**src/rtl/alu_operand_stage_pkg.sv**
```systemverilog
// Shared definitions for the ALU operand-delivery stage: datapath widths,
// the logic-select encoding and the layout of one buffered operand entry.
package alu_operand_stage_pkg;

    localparam int BITS       = 32;
    localparam int REG_ADDR_W = 5;

    typedef enum logic [1:0] {
        LOGIC_XOR = 2'b00,
        LOGIC_OR  = 2'b01,
        LOGIC_AND = 2'b10
    } logic_sel_e;

    typedef struct packed {
        logic [BITS-1:0]       a;
        logic [BITS-1:0]       b;
        logic [REG_ADDR_W-1:0] rs1_addr;
        logic [REG_ADDR_W-1:0] rs2_addr;
        logic                  use_imm;
        logic_sel_e            sel;
        logic [REG_ADDR_W-1:0] rd;
    } operand_entry_t;

    // The unused select code 11 is folded onto AND so the logical unit
    // only ever sees one of its three defined operations.
    function automatic logic_sel_e norm_sel(input logic [1:0] s);
        return (s == 2'b11) ? LOGIC_AND : logic_sel_e'(s);
    endfunction

endpackage

```
**src/rtl/alu_operand_stage_if.sv**
```systemverilog
// Decode-side and logical-unit-side handshake bus of the operand stage.
// slave: the stage itself; master: the decode/consumer environment.
interface alu_operand_stage_if;
    import alu_operand_stage_pkg::*;

    logic                  in_valid;
    logic                  in_ready;
    logic [REG_ADDR_W-1:0] in_rs1_addr;
    logic [REG_ADDR_W-1:0] in_rs2_addr;
    logic [BITS-1:0]       in_rs1_data;
    logic [BITS-1:0]       in_rs2_data;
    logic [BITS-1:0]       in_imm;
    logic                  in_use_imm;
    logic [1:0]            in_sel;
    logic [REG_ADDR_W-1:0] in_rd_addr;

    logic                  out_valid;
    logic                  out_ready;
    logic [BITS-1:0]       A;
    logic [BITS-1:0]       B;
    logic [1:0]            Sel;
    logic [REG_ADDR_W-1:0] out_rd_addr;

    modport slave (
        input  in_valid, in_rs1_addr, in_rs2_addr, in_rs1_data, in_rs2_data,
               in_imm, in_use_imm, in_sel, in_rd_addr, out_ready,
        output in_ready, out_valid, A, B, Sel, out_rd_addr
    );

    modport master (
        output in_valid, in_rs1_addr, in_rs2_addr, in_rs1_data, in_rs2_data,
               in_imm, in_use_imm, in_sel, in_rd_addr, out_ready,
        input  in_ready, out_valid, A, B, Sel, out_rd_addr
    );

endinterface

```
**src/rtl/alu_operand_stage_operand_fwd_mux.sv**
```systemverilog
// Forwarding substitution for one operand entry: replaces A and/or B with
// the forwarded value when the forwarding destination matches a source
// index. Register 0 is hardwired and never matches; an immediate B is
// never replaced.
module operand_fwd_mux
    import alu_operand_stage_pkg::*;
(
    input  operand_entry_t        cur,
    input  logic                  fwd_valid,
    input  logic [REG_ADDR_W-1:0] fwd_rd_addr,
    input  logic [BITS-1:0]       fwd_data,
    output operand_entry_t        nxt
);

    // Match each source index against the forwarding bus and substitute.
    always_comb begin
        nxt = cur;
        if (fwd_valid && (fwd_rd_addr != '0)) begin
            if (fwd_rd_addr == cur.rs1_addr) begin
                nxt.a = fwd_data;
            end
            if (!cur.use_imm && (fwd_rd_addr == cur.rs2_addr)) begin
                nxt.b = fwd_data;
            end
        end
    end

endmodule

```
**src/rtl/alu_operand_stage.sv**
```systemverilog
// Registered operand-delivery stage in front of the 32-bit logical unit.
// A main register drives the outputs; a skid register absorbs one entry
// under back-pressure so in_ready depends only on registered state.
// Build option: define ALU_FWD_SNOOP_EN to keep forwarding into entries
// while they are held; otherwise forwarding applies only at capture.
module alu_operand_stage
    import alu_operand_stage_pkg::*;
(
    input  logic                  clk,
    input  logic                  rst,
    input  logic                  flush,
    input  logic                  fwd_valid,
    input  logic [REG_ADDR_W-1:0] fwd_rd_addr,
    input  logic [BITS-1:0]       fwd_data,
    alu_operand_stage_if.slave    bus
);

`ifdef ALU_FWD_SNOOP_EN
    localparam logic SNOOP_EN = 1'b1;
`else
    localparam logic SNOOP_EN = 1'b0;
`endif

    operand_entry_t cap_raw, cap_p0;
    operand_entry_t main_p1, main_fwd;
    operand_entry_t skid_p1, skid_fwd;
    logic           vld_p1, skid_vld_p1;
    logic           accept, drain, hold_fwd_valid;

    assign bus.in_ready    = !rst && !flush && !skid_vld_p1;
    assign accept          = bus.in_valid && bus.in_ready;
    assign drain           = vld_p1 && bus.out_ready;
    assign hold_fwd_valid  = fwd_valid & SNOOP_EN;

    // Assemble the incoming entry: B selects immediate or rs2 value.
    always_comb begin
        cap_raw.a        = bus.in_rs1_data;
        cap_raw.b        = bus.in_use_imm ? bus.in_imm : bus.in_rs2_data;
        cap_raw.rs1_addr = bus.in_rs1_addr;
        cap_raw.rs2_addr = bus.in_rs2_addr;
        cap_raw.use_imm  = bus.in_use_imm;
        cap_raw.sel      = norm_sel(bus.in_sel);
        cap_raw.rd       = bus.in_rd_addr;
    end

    operand_fwd_mux u_fwd_cap (
        .cur(cap_raw), .fwd_valid(fwd_valid), .fwd_rd_addr(fwd_rd_addr),
        .fwd_data(fwd_data), .nxt(cap_p0)
    );

    operand_fwd_mux u_fwd_main (
        .cur(main_p1), .fwd_valid(hold_fwd_valid), .fwd_rd_addr(fwd_rd_addr),
        .fwd_data(fwd_data), .nxt(main_fwd)
    );

    operand_fwd_mux u_fwd_skid (
        .cur(skid_p1), .fwd_valid(hold_fwd_valid), .fwd_rd_addr(fwd_rd_addr),
        .fwd_data(fwd_data), .nxt(skid_fwd)
    );

    // --- stage p0 -> p1 boundary ---
    // Occupancy of main and skid; accept while skid is full cannot happen.
    always_ff @(posedge clk) begin
        if (rst || flush) begin
            vld_p1      <= 1'b0;
            skid_vld_p1 <= 1'b0;
        end else if (drain) begin
            vld_p1      <= skid_vld_p1 || accept;
            skid_vld_p1 <= 1'b0;
        end else if (!vld_p1) begin
            vld_p1      <= accept;
        end else if (accept) begin
            skid_vld_p1 <= 1'b1;
        end
    end

    // Main entry: refill from skid first, else from capture, else hold.
    always_ff @(posedge clk) begin
        if (rst) begin
            main_p1 <= '0;
        end else if (drain && skid_vld_p1) begin
            main_p1 <= skid_fwd;
        end else if (accept && (!vld_p1 || drain)) begin
            main_p1 <= cap_p0;
        end else begin
            main_p1 <= main_fwd;
        end
    end

    // Skid entry: loaded only when main is full and not draining.
    always_ff @(posedge clk) begin
        if (accept && vld_p1 && !drain) begin
            skid_p1 <= cap_p0;
        end else begin
            skid_p1 <= skid_fwd;
        end
    end

    assign bus.out_valid   = vld_p1;
    assign bus.A           = main_p1.a;
    assign bus.B           = main_p1.b;
    assign bus.Sel         = main_p1.sel;
    assign bus.out_rd_addr = main_p1.rd;

endmodule

```
**src/flat_wrapper.sv**
```systemverilog
// flat-port wrapper written by rule: the top's interface ports become plain ports
module alu_operand_stage_flat import alu_operand_stage_pkg::*;
  (clk, rst, flush, fwd_valid, fwd_rd_addr, fwd_data, bus_in_valid, bus_in_rs1_addr, bus_in_rs2_addr, bus_in_rs1_data, bus_in_rs2_data, bus_in_imm, bus_in_use_imm, bus_in_sel, bus_in_rd_addr, bus_out_ready, bus_in_ready, bus_out_valid, bus_A, bus_B, bus_Sel, bus_out_rd_addr);
  alu_operand_stage_if bus_i ();
  input  logic clk;
  input  logic rst;
  input  logic flush;
  input  logic fwd_valid;
  input  logic [REG_ADDR_W-1:0] fwd_rd_addr;
  input  logic [BITS-1:0] fwd_data;
  input wire logic [$bits(bus_i.in_valid)-1:0] bus_in_valid;
  input wire logic [$bits(bus_i.in_rs1_addr)-1:0] bus_in_rs1_addr;
  input wire logic [$bits(bus_i.in_rs2_addr)-1:0] bus_in_rs2_addr;
  input wire logic [$bits(bus_i.in_rs1_data)-1:0] bus_in_rs1_data;
  input wire logic [$bits(bus_i.in_rs2_data)-1:0] bus_in_rs2_data;
  input wire logic [$bits(bus_i.in_imm)-1:0] bus_in_imm;
  input wire logic [$bits(bus_i.in_use_imm)-1:0] bus_in_use_imm;
  input wire logic [$bits(bus_i.in_sel)-1:0] bus_in_sel;
  input wire logic [$bits(bus_i.in_rd_addr)-1:0] bus_in_rd_addr;
  input wire logic [$bits(bus_i.out_ready)-1:0] bus_out_ready;
  output wire logic [$bits(bus_i.in_ready)-1:0] bus_in_ready;
  output wire logic [$bits(bus_i.out_valid)-1:0] bus_out_valid;
  output wire logic [$bits(bus_i.A)-1:0] bus_A;
  output wire logic [$bits(bus_i.B)-1:0] bus_B;
  output wire logic [$bits(bus_i.Sel)-1:0] bus_Sel;
  output wire logic [$bits(bus_i.out_rd_addr)-1:0] bus_out_rd_addr;
  assign bus_i.in_valid = bus_in_valid;
  assign bus_i.in_rs1_addr = bus_in_rs1_addr;
  assign bus_i.in_rs2_addr = bus_in_rs2_addr;
  assign bus_i.in_rs1_data = bus_in_rs1_data;
  assign bus_i.in_rs2_data = bus_in_rs2_data;
  assign bus_i.in_imm = bus_in_imm;
  assign bus_i.in_use_imm = bus_in_use_imm;
  assign bus_i.in_sel = bus_in_sel;
  assign bus_i.in_rd_addr = bus_in_rd_addr;
  assign bus_i.out_ready = bus_out_ready;
  assign bus_in_ready = bus_i.in_ready;
  assign bus_out_valid = bus_i.out_valid;
  assign bus_A = bus_i.A;
  assign bus_B = bus_i.B;
  assign bus_Sel = bus_i.Sel;
  assign bus_out_rd_addr = bus_i.out_rd_addr;
  alu_operand_stage u_core (.clk(clk), .rst(rst), .flush(flush), .fwd_valid(fwd_valid), .fwd_rd_addr(fwd_rd_addr), .fwd_data(fwd_data), .bus(bus_i));
endmodule
```
**config.mk**
```make
export PLATFORM = asap7
export DESIGN_NAME = alu_operand_stage_flat
export DESIGN_NICKNAME = d
export VERILOG_FILES = /design/src/rtl/alu_operand_stage_pkg.sv /design/src/rtl/alu_operand_stage_if.sv /design/src/rtl/alu_operand_stage_operand_fwd_mux.sv /design/src/rtl/alu_operand_stage.sv /design/src/flat_wrapper.sv
export SDC_FILE = /design/constraint.sdc
export NUM_CORES = 1
export LEC_CHECK = 0
export BUFFER_PORTS_ARGS = -buffer_cell BUFx2_ASAP7_75t_R
export CORE_AREA = 1 1 16.7 16.9
export CORNER = BC
export CTS_BUF_LIST = BUFx4_ASAP7_75t_R BUFx8_ASAP7_75t_R
export DETAILED_ROUTE_END_ITERATION = 10
export DIE_AREA = 0 0 17.7 17.9
export PLACE_DENSITY_LB_ADDON = 0.08
export SLEW_MARGIN = 20
export SYNTH_ARGS = -nofsm -noshare
export SYNTH_HDL_FRONTEND = slang
export SYNTH_SLANG_ARGS = --single-unit
```
**constraint.sdc**
```tcl
# times in ps, capacitances in fF
create_clock -name clk -period 200 [get_ports clk]
set_input_delay 20 -clock clk [delete_from_list [all_inputs] [get_ports clk]]
set_output_delay 20 -clock clk [all_outputs]
set_load 5 [all_outputs]
```
# After elaboration in Yosys (flattened, before gate mapping)
# Index checks and enable logic that the tools add are counted.
[classes] eq_ne=3 mux=10 reduce_logical=23
[op_table] cell="82-bit 2-to-1 mux" count=3
[op_table] cell="32-bit 2-to-1 mux" count=3
[op_table] cell="64-bit 2-to-1 mux" count=1
[op_table] cell="5-bit == test" count=2
[op_table] cell="1-bit logical AND" count=10
[op_table] cell="1-bit zero test" count=6
[op_table] cell="5-bit nonzero test" count=1
[op_table] cell="1-bit logical OR" count=3
[op_table] cell="2-bit == test, second input constant" count=1
[op_table] cell="1-bit 2-to-1 mux" count=2
[op_table] cell="2-bit 2-to-1 mux" count=1
[op_table] cell="2-bit AND reduction" count=1
[op_table] cell="2-bit nonzero test" count=1
[op_table] cell="2-bit OR reduction" count=1
[totals] regBits=155 in_bits=157 elab_cells=49

# Logic depth before layout (Yosys ltp)
# Gate-level depths: netlist (run 1).
[logic_depth] ltp_word=7 ltp_mapped=7

# By module
# Synthesis (run 1) repeated with hierarchy kept, for this count alone.
[unflattened] cells_unflattened=1943 area_unflattened_um2=203.449
[by_module_without_submodules] module="alu_operand_stage" seq_area_each_um2=48.406 cells_each=1196 area_each_um2=136.833 n_inst=1
[by_module_without_submodules] module="operand_fwd_mux" seq_area_each_um2=0.000 cells_each=249 area_each_um2=22.205 n_inst=3

# Worst setup path after synthesis (run 1)
# No wires, ideal clock.
[synth_timing] path_kind="reg-to-reg" startpoint="register u_core.vld_p1 (netlist: u_core.bus.out_valid)" endpoint="register u_core.main_p1 (netlist bit u_core.bus.B[18])" stages_incl_launch_ff=7 arrival_time_ps=183.9 path_buffers=1 slack_ps=8.8 period_less_slack_ps=191.2 path_cell_list="DFFHQNx1 -> NOR2x1 -> OR4x1 -> NAND2x2 -> BUFx2 -> OAI22x1 -> AO22x2"
[synth_between] elab_chain_len=4
[synth_rtl] element="start: declaration" line="alu_operand_stage.sv:27" text="logic vld_p1, skid_vld_p1;"
[synth_rtl] element="start signal: assignment" line="alu_operand_stage.sv:68" text="vld_p1 <= skid_vld_p1 || accept;"
[synth_rtl] element="start signal: assignment" line="alu_operand_stage.sv:71" text="vld_p1 <= accept;"
[synth_rtl] element="1-bit zero test or 1-bit logical AND (tied branches)"
[synth_rtl] element="1-bit logical OR" line="alu_operand_stage.sv:83" text="end else if (accept && (!vld_p1 || drain)) begin"
[synth_rtl] element="1-bit logical AND" line="alu_operand_stage.sv:83"
[synth_rtl] element="2-bit nonzero test (no line)"
[synth_rtl] element="end signal: assignment" line="alu_operand_stage.sv:82" text="main_p1 <= skid_fwd;"
[synth_rtl] element="end signal: assignment" line="alu_operand_stage.sv:84" text="main_p1 <= cap_p0;"
[synth_rtl] element="end signal: assignment" line="alu_operand_stage.sv:86" text="main_p1 <= main_fwd;"
[synth_rtl] element="end: declaration" line="alu_operand_stage.sv:25" text="operand_entry_t main_p1, main_fwd;"
# Parallel ways exist; a longest one is shown, timed or not.
# A chain may end at the register's enable or synchronous reset.

# Worst setup path in the final report (run 1)
[layout_timing] startpoint="register u_core.vld_p1 (netlist: u_core.bus.out_valid)" endpoint="register u_core.main_p1 (netlist bit u_core.bus.A[15])"
# The elaborated chain is that of the path after synthesis.

==> results.cfg, run 1 <==
[cts]
clk_pin_slew_ps = 15
cts_max_level = 4
cts_root_buf = BUFx4
cts_tree = done
cts_buffer_depth = 2
clk_latency_ps = 58
tritoncts.num_buffers = 17
cts_setup_buffers = 0
cts.sinks = 144

[sta]
drv_slew = 0
fin_ws_ps = 5.133
slew-limit-headroom_pct = 70.21
tns_ps = 0
max_freq_mhz = 5132
fin_crit_ps = 194.9
rsz0062_at_grt = no
worstMarginPinSlew_ps = 95.31
skew_ps = 3.709
finalSetupViolCount = 0
hold_viol_final = 0
fin_crit_sh_pct = 97.43

[placed_design]
dp_slack_ps = 10.73
io_buffers = 229
placedInstanceArea_um2 = 126.8
routabilityCongestion = 0.5656
dp_hpwl_um = 1995

[synth]
syn_area_per_cell_um2 = 0.1319
post_synth_num_cell_types = 31
ys.flop_type = DFFHQNx1
synth_area_um2 = 108.2
async_reset_ff_share_pct = 0
synth_top_area_cell = DFFHQNx1
ys_ff_latch = 144
seq_area_frac_synth_pct = 38.81
synth_cells = 820
synthTopCellsByArea = DFFHQNx1, AO21x1, OAI22x1
yosys_warnings = 1
yosysTopAreaCellShare_pct = 38.81
synth_nets = 977

[detailed_routing]
remaining_drc_errors = 0
firstDrtPassIters = 4
wl_m3_um = 1350
num_vias = 9048
vias_per_cell = 7.052
ant_nets = 0
top_layer_used = M5
drtIter0Drc = 160
drt-total-wl_um = 2877
m2_length_um = 1152
wl_m4_um = 237
wl_per_cell_um = 2.242

[floorplan]
fp.dieW_um = 17.70
die_height_um = 17.90
die_area_um2 = 316.8
initial_utilization_pct = 44.11
fp-row-count = 58
io_pins = 230
design.core.area_um2 = 245.2

[min_path]
hold_class = input pin to flop
hold_depth = 5

[global_route]
grt_max_degree = 64
track_usage_pct = 10.83
grt_pass1_wl_um = 4411
grt_overflow = 0
grt_pass1_vias = 8581

[critical_path]
critPathArrivalTime_ps = 246
worstSetupPathType = flop to flop
critPathCaptureType = flop
cp-start-kind = flop
required_ps = 251
reg2regPathDepth = 5
path_max_fanout = 36

[final_layout]
drive_above_1_share_pct = 48.24
final_nets = 1311
diodes = 0
final_common_cell = BUFx2
area_growth_pct = 29.61
design_area_um2 = 140.2
final_cell_mix = BUFx2, DFFHQNx1, AO21x1, INVx1, OAI22x1

[power_and_ir_drop]
ir_drop_mv = 6.785
power.density_nw_per_um2 = 21460
p_leak_nw = 86.32

[outcome]
outcome = finished, final reports clean

[run]
drv_cap = 0
[where the power goes]
group | internal (W) | switching, W | total [W]
logic | 0.000377 | 0.000301 | 0.000678
clock network | 0.000467 | 0.000458 | 0.000925
registers | 0.00129 | 0.000113 | 0.00141
[through the flow]
step	cells	hold slack [ps]	power (W)	utilization, %
final	1283	1.762	0.003010	57.18
after global routing	1283	-0.4502	0.003084	57.18
after CTS	1261	0.08584	0.003008	56.51
after detailed placement	1127	36.22	0.002054	51.69
after global placement	1127	35.95	0.002054	51.69
after floorplan	820	23.58	0.001896	-
[cell usage after synthesis (2+ instances only)]
cell      count
AND5x1       32
AO22x2       49
AND2x2       38
DFFHQNx1    144
OA211x2       2
OR5x1         2
NOR2x1       40
BUFx2        58
XNOR2x2       7
BUFx3         9
NAND2x1      36
BUFx12f       3
OA21x2       33
AO22x1       14
INVx1        84
BUFx6f        6
AO21x1      135
AOI21x1      11
OAI22x1      64
AO221x1       7
NAND2x2       2
AND3x1       34
OR4x1         2
[timing repair]
action / CTS / global route
endpoints found under the setup margin: 0 / 1
endpoints found under the hold margin: 85 / 23
hold buffers: 102 / 22
gates resized for setup: 0 / 1
[per-layer routing]
layer,track usage (%),up-vias
M3,21.26,493
M1,-,3589
M7,0,-
M4,3.786,147
M5,3.539,0
M2,24.42,4819
M6,0,0
[critical path, cell delays in order (launching register included)]
cell      delay, ps
DFFHQNx1         43
BUFx3            19
OR3x2            34
BUFx24           27
OAI22x1          20
AO22x2           21
[kinds of logic (layout without fill, tap and decap cells)]
logic type             Yosys count  in the layout  synth area share, %
buffers and inverters          160            507                9.569
flip-flops                     144            144                38.81
AND/OR/NAND/NOR                190            190                16.66
XOR/XNOR                         8              8                1.186
AO/OA/AOI/OAI                  318            318                33.77
[sequential cells by signal (all words and copies together) (netlist names)]
| name | cells |
|---|---|
| u_core.bus.Sel | 2 |
| u_core.bus.out_rd_addr | 5 |
| u_core.bus.B | 32 |
| u_core.skid_vld_p1 | 1 |
| u_core.bus.A | 32 |
| u_core.bus.out_valid | 1 |
| u_core.skid_p1 | 71 |
[final cells by class]
type,instances,area [µm²]
sequential,144,41.99
tap,116,3.383
clock inverter,12,1.035
fill,1383,105.0
inverter,84,3.674
multi-input combinational,516,55.89
clock buffer,20,3.353
timing repair buffer,391,30.90
[path summary, 6_finish.rpt]
kind / start / endpoint / slack (ps)
min: bus_in_sel[1] / u_core.bus.Sel[1] / 2
max: u_core.bus.out_valid / u_core.bus.A[15] / 5
max reg2reg: u_core.bus.out_valid / u_core.bus.A[15] / 5
min reg2reg: u_core.bus.out_rd_addr[3] / u_core.bus.out_rd_addr[3] / 36
Note: power is estimated with default switching activity, not from simulation.
==> run 2: changes to the inputs <==
- CORE_AREA: 1 1 16.7 16.9 -> 1 1 15.2 15.4
- DIE_AREA: 0 0 17.7 17.9 -> 0 0 16.2 16.4
==> results.cfg, run 2 (synthesis gave the netlist of run 1 again) <==
[detailed_routing]
drtIter0Drc = 188
firstDrtPassIters = 4
num_vias = 9345
wl_per_cell_um = 2.183
drt-total-wl_um = 2796
wl_m4_um = 319
vias_per_cell = 7.295
wl_m3_um = 1333
remaining_drc_errors = 0
ant_nets = 0
top_layer_used = M5
m2_length_um = 990

[cts]
cts_tree = done
cts.sinks = 144
cts_max_level = 4
cts_root_buf = BUFx4
clk_pin_slew_ps = 14
tritoncts.num_buffers = 17
cts_buffer_depth = 2
clk_latency_ps = 60

[sta]
rsz0062_at_grt = no
worstMarginPinSlew_ps = 102.9
finalSetupViolCount = 0
max_freq_mhz = 5144
hold_viol_final = 0
drv_slew = 0
tns_ps = 0
fin_crit_sh_pct = 97.20
skew_ps = 5.284
slew-limit-headroom_pct = 67.86
fin_crit_ps = 194.4

[placed_design]
dp_hpwl_um = 1900
io_buffers = 229
routabilityCongestion = 0.5622

[critical_path]
r2r-start = u_core.skid_vld_p1
path_cells = NAND2x1 -> OR4x1 -> NAND2x2 -> BUFx6f -> OAI22x1 -> AO22x2
reg2regPathDepth = 6
cp-start-kind = flop
critPathArrivalTime_ps = 249
worstSetupPathType = flop to flop
critPathLaunch = u_core.skid_vld_p1
cp-endpoint = u_core.bus.B[15]
required_ps = 255
cpPeakStageDelay_ps = 48
crit_path_top_delay_cell = DFFHQNx1
critPathCaptureType = flop
timing.rr.end = u_core.bus.B[15]
path_max_fanout = 14
reg2reg_slack_ps = 6

[power_and_ir_drop]
combPwrFrac_pct = 23.1
seqPwrFrac_pct = 47.4
ir_drop_mv = 6.962
p_leak_nw = 85.97
p_switching_w = 0.0008682
p_clk_share_pct = 29.5
cellInternalPower_w = 0.002099
swShare_pct = 29.26
p_total_w = 0.002967
power.density_nw_per_um2 = 21150

[final_layout]
largest_reg_flops = 71
diodes = 0
final_cell_mix = BUFx2, DFFHQNx1, AO21x1, INVx1, OAI22x1
drive_above_1_share_pct = 48.60
final_common_cell = BUFx2
area_growth_pct = 29.66
final_nets = 1320
regMostFlops = u_core.skid_p1

[floorplan]
die_height_um = 16.40
initial_utilization_pct = 53.44
die_area_um2 = 265.7
fp-row-count = 53
design.core.area_um2 = 202.5
io_pins = 230
fp.dieW_um = 16.20

[outcome]
outcome = finished, final reports clean

[global_route]
track_usage_pct = 12.42
grt_pass1_vias = 8694
grt_overflow = 0
grt_max_degree = 66
grt_pass1_wl_um = 4254

[min_path]
min_from = bus_in_rs2_data[27]
hold_class = input pin to flop

[run]
drv_cap = 0
-- run 2: how the worst min path moves through the flow --
stage,cells past startpoint,to
global placement,1,u_core.skid_p1[5]
detailed placement,1,u_core.skid_p1[5]
CTS,4,u_core.bus.A[30]
finish,4,u_core.skid_p1[45]
global route,4,u_core.skid_p1[44]
floorplan,1,u_core.skid_p1[3]
-- run 2: routing by layer --
metal / vias to the layer above / global-route usage (%)
M7: - / 0
M6: 0 / 0
M5: 0 / 4.080
M4: 163 / 4.622
M3: 682 / 25.02
M2: 4894 / 26.94
M1: 3606 / -
-- run 2: critical path: cells and delay by family, from the launching register on --
family          cells  cell delay, ps
buf+inv             1              25
flops               1              48
compound gates      2              34
simple gates        3              73
-- run 2: area by class of cell --
cell class,count,area (µm²)
Sequential cell,144,41.99
Inverter,84,3.674
Multi-Input combinational cell,516,55.89
Tap cell,106,3.091
Clock inverter,13,1.108
Fill cell,1080,62.18
Timing Repair Buffer,400,31.52
Clock buffer,18,3.003
-- run 2: power groups by stage --
stage               Sequential (W)  Combinational (W)  Clock, W
floorplan                  0.00143           0.000464         0
global placement           0.00144           0.000610         0
detailed placement         0.00144           0.000613         0
CTS                        0.00141           0.000661  0.000877
global route               0.00141           0.000712  0.000914
finish                     0.00141           0.000685  0.000874
-- run 2: through the flow --
stage               setup WS, ps  utilization [%]  instance area, µm²  instances  hold slack [ps]
floorplan                  8.794                -               108.2        820            23.58
global placement           9.317            62.44               126.4       1117            35.66
detailed placement         7.224            62.44               126.4       1117            35.97
CTS                        7.710            67.53               136.7       1233          0.01692
global route              0.7732            69.29               140.3       1281          -0.3101
finish                     5.590            69.29               140.3       1281            1.987
-- run 2: what timing repair did --
action,in CTS,in global routing
hold buffers,85,44
hold endpoints to repair,81,55
setup endpoints to repair,0,10
resized for setup,0,0
setup buffers,0,4
==> run 3: changes to the inputs <==
- CELL_PAD_IN_SITES_DETAIL_PLACEMENT: default -> 0
- CELL_PAD_IN_SITES_GLOBAL_PLACEMENT: default -> 1
- CORE_AREA: 1 1 15.2 15.4 -> 1 1 17 17.2
- DIE_AREA: 0 0 16.2 16.4 -> 0 0 18 18.2
==> results.cfg, run 3 (synthesis gave the netlist of run 1 again) <==
[detailed_routing]
top_layer_used = M5
wl_m3_um = 1352
ant_nets = 0
remaining_drc_errors = 0
vias_per_cell = 7.105
wl_per_cell_um = 2.275
drtIter0Drc = 175
drt-total-wl_um = 2914
wl_m4_um = 298
num_vias = 9101
firstDrtPassIters = 4
m2_length_um = 1158

[final_layout]
area_growth_pct = 29.42
final_common_cell = BUFx2
final_cell_mix = BUFx2, DFFHQNx1, AO21x1, INVx1, OAI22x1
regMostFlops = u_core.skid_p1
diodes = 0
drive_above_1_share_pct = 48.07
final_nets = 1308
largest_reg_flops = 71
fill_cells = 1444
design_area_um2 = 140.0

[critical_path]
reg2reg_slack_ps = 2
r2r-start = u_core.skid_vld_p1
path_max_fanout = 20
cp-start-kind = flop
required_ps = 254
worstSetupPathType = flop to flop
critPathCaptureType = flop
path_cells = NAND2x1 -> OR4x1 -> NAND2x2 -> BUFx6f -> OAI22x1 -> AO22x2
critPathArrivalTime_ps = 252
timing.rr.end = u_core.bus.B[17]
crit_path_top_delay_cell = DFFHQNx1
cpPeakStageDelay_ps = 48
reg2regPathDepth = 6

[placed_design]
io_buffers = 229
routabilityCongestion = 0.5461
placedInstanceArea_um2 = 126.8
dp_hpwl_um = 2031

[min_path]
min_from = bus_in_rs2_data[25]
hold_class = input pin to flop
hold_depth = 4
whs_endpoint = u_core.skid_p1[43]

[floorplan]
fp-row-count = 59
die_height_um = 18.20
die_area_um2 = 327.6
design.core.area_um2 = 253.8
io_pins = 230
fp.dieW_um = 18
initial_utilization_pct = 42.63

[global_route]
track_usage_pct = 10.67
grt_pass1_wl_um = 4412
grt_overflow = 0
grt_pass1_vias = 8686
grt_max_degree = 50

[sta]
drv_slew = 0
hold_viol_final = 0
slew-limit-headroom_pct = 78.82
worstMarginPinSlew_ps = 67.78
fin_crit_sh_pct = 98.96
fin_crit_ps = 197.9
max_freq_mhz = 5052
rsz0062_at_grt = no
skew_ps = 3.660
finalSetupViolCount = 0
tns_ps = 0

[power_and_ir_drop]
combPwrFrac_pct = 22.7
p_leak_nw = 85.94
cellInternalPower_w = 0.002114
ir_drop_mv = 8.304
p_clk_share_pct = 30.2
p_switching_w = 0.0008741
seqPwrFrac_pct = 47.1
power.density_nw_per_um2 = 21340
swShare_pct = 29.25

[cts]
clk_pin_slew_ps = 16
clk_latency_ps = 59
cts_buffer_depth = 2
cts_max_level = 4
cts_tree = done
cts_root_buf = BUFx4
tritoncts.num_buffers = 17
cts.sinks = 144
cts_setup_buffers = 0
cts_resized = 0

[run]
drv_cap = 0

[outcome]
outcome = finished, final reports clean
==> run 3: changes by cell type in the layout (fill, tap and decap cells not counted), sizes merged <==
cell / before / now
CKINVDC: 0 / 1
INV: 97 / 95
BUF: 418 / 407
==> run 3: timing repair <==
action	in CTS	in global routing
hold buffers	102	19
endpoints found under the setup margin	0	0
hold endpoints to repair	80	21
==> run 3: cell type report <==
class	count	area, µm²	area share [%]
Clock buffer	19	3.178	2.270
Clock inverter	12	1.254	0.8956
Inverter	84	3.674	2.624
Multi-Input combinational cell	516	55.89	39.91
Sequential cell	144	41.99	29.99
Tap cell	118	3.441	2.458
Timing Repair Buffer	388	30.59	21.85
==> run 3: how the worst max path moves through the flow <==
stage	startpoint	end	slack [ps]	depth (start not counted)
final	u_core.skid_vld_p1	u_core.bus.B[17]	2	6
after global routing	u_core.skid_vld_p1	u_core.bus.A[21]	3	7
after CTS	u_core.skid_vld_p1	u_core.bus.A[21]	9	7
after detailed placement	fwd_rd_addr[0]	u_core.skid_p1[67]	11	7
after global placement	u_core.skid_vld_p1	u_core.skid_p1[69]	11	5
after floorplan	u_core.bus.out_valid	u_core.bus.B[18]	9	6
==> run 3: layer usage <==
metal	global-route usage, %	up-vias
M1	-	3582
M2	24.60	4799
M7	0	-
M6	0	0
M3	21.02	597
M4	3.910	123
M5	2.575	0
==> run 3: power groups by stage <==
stage                     logic [W]  registers [W]  clock network [W]
after CTS                  0.000670        0.00141           0.000910
after global routing       0.000707        0.00141           0.000939
final                      0.000678        0.00141           0.000904
after global placement     0.000614        0.00144                  0
after detailed placement   0.000614        0.00144                  0
after floorplan            0.000464        0.00143                  0
==> run 3: critical path, delay by kind of cell, from the launching register on <==
kind	cells	cell delay [ps]
buffers and inverters	1	21
AOI/OAI and AO/OA	2	35
and+or+nand+nor	3	69
DFF	1	48
==> run 3: metrics by stage <==
step	utilization (%)	hold WS, ps	instances	total power, W	setup slack (ps)
3_3_place_gp	49.95	35.98	1129	0.002054	11.19
3_5_place_dp	49.95	36.23	1129	0.002054	11.35
4_1_cts	54.63	0.01465	1262	0.002987	8.653
6_report	55.17	1.960	1281	0.002988	2.075
5_1_grt	55.17	-0.2486	1281	0.003059	2.697
2_1_floorplan	-	23.58	820	0.001896	8.794
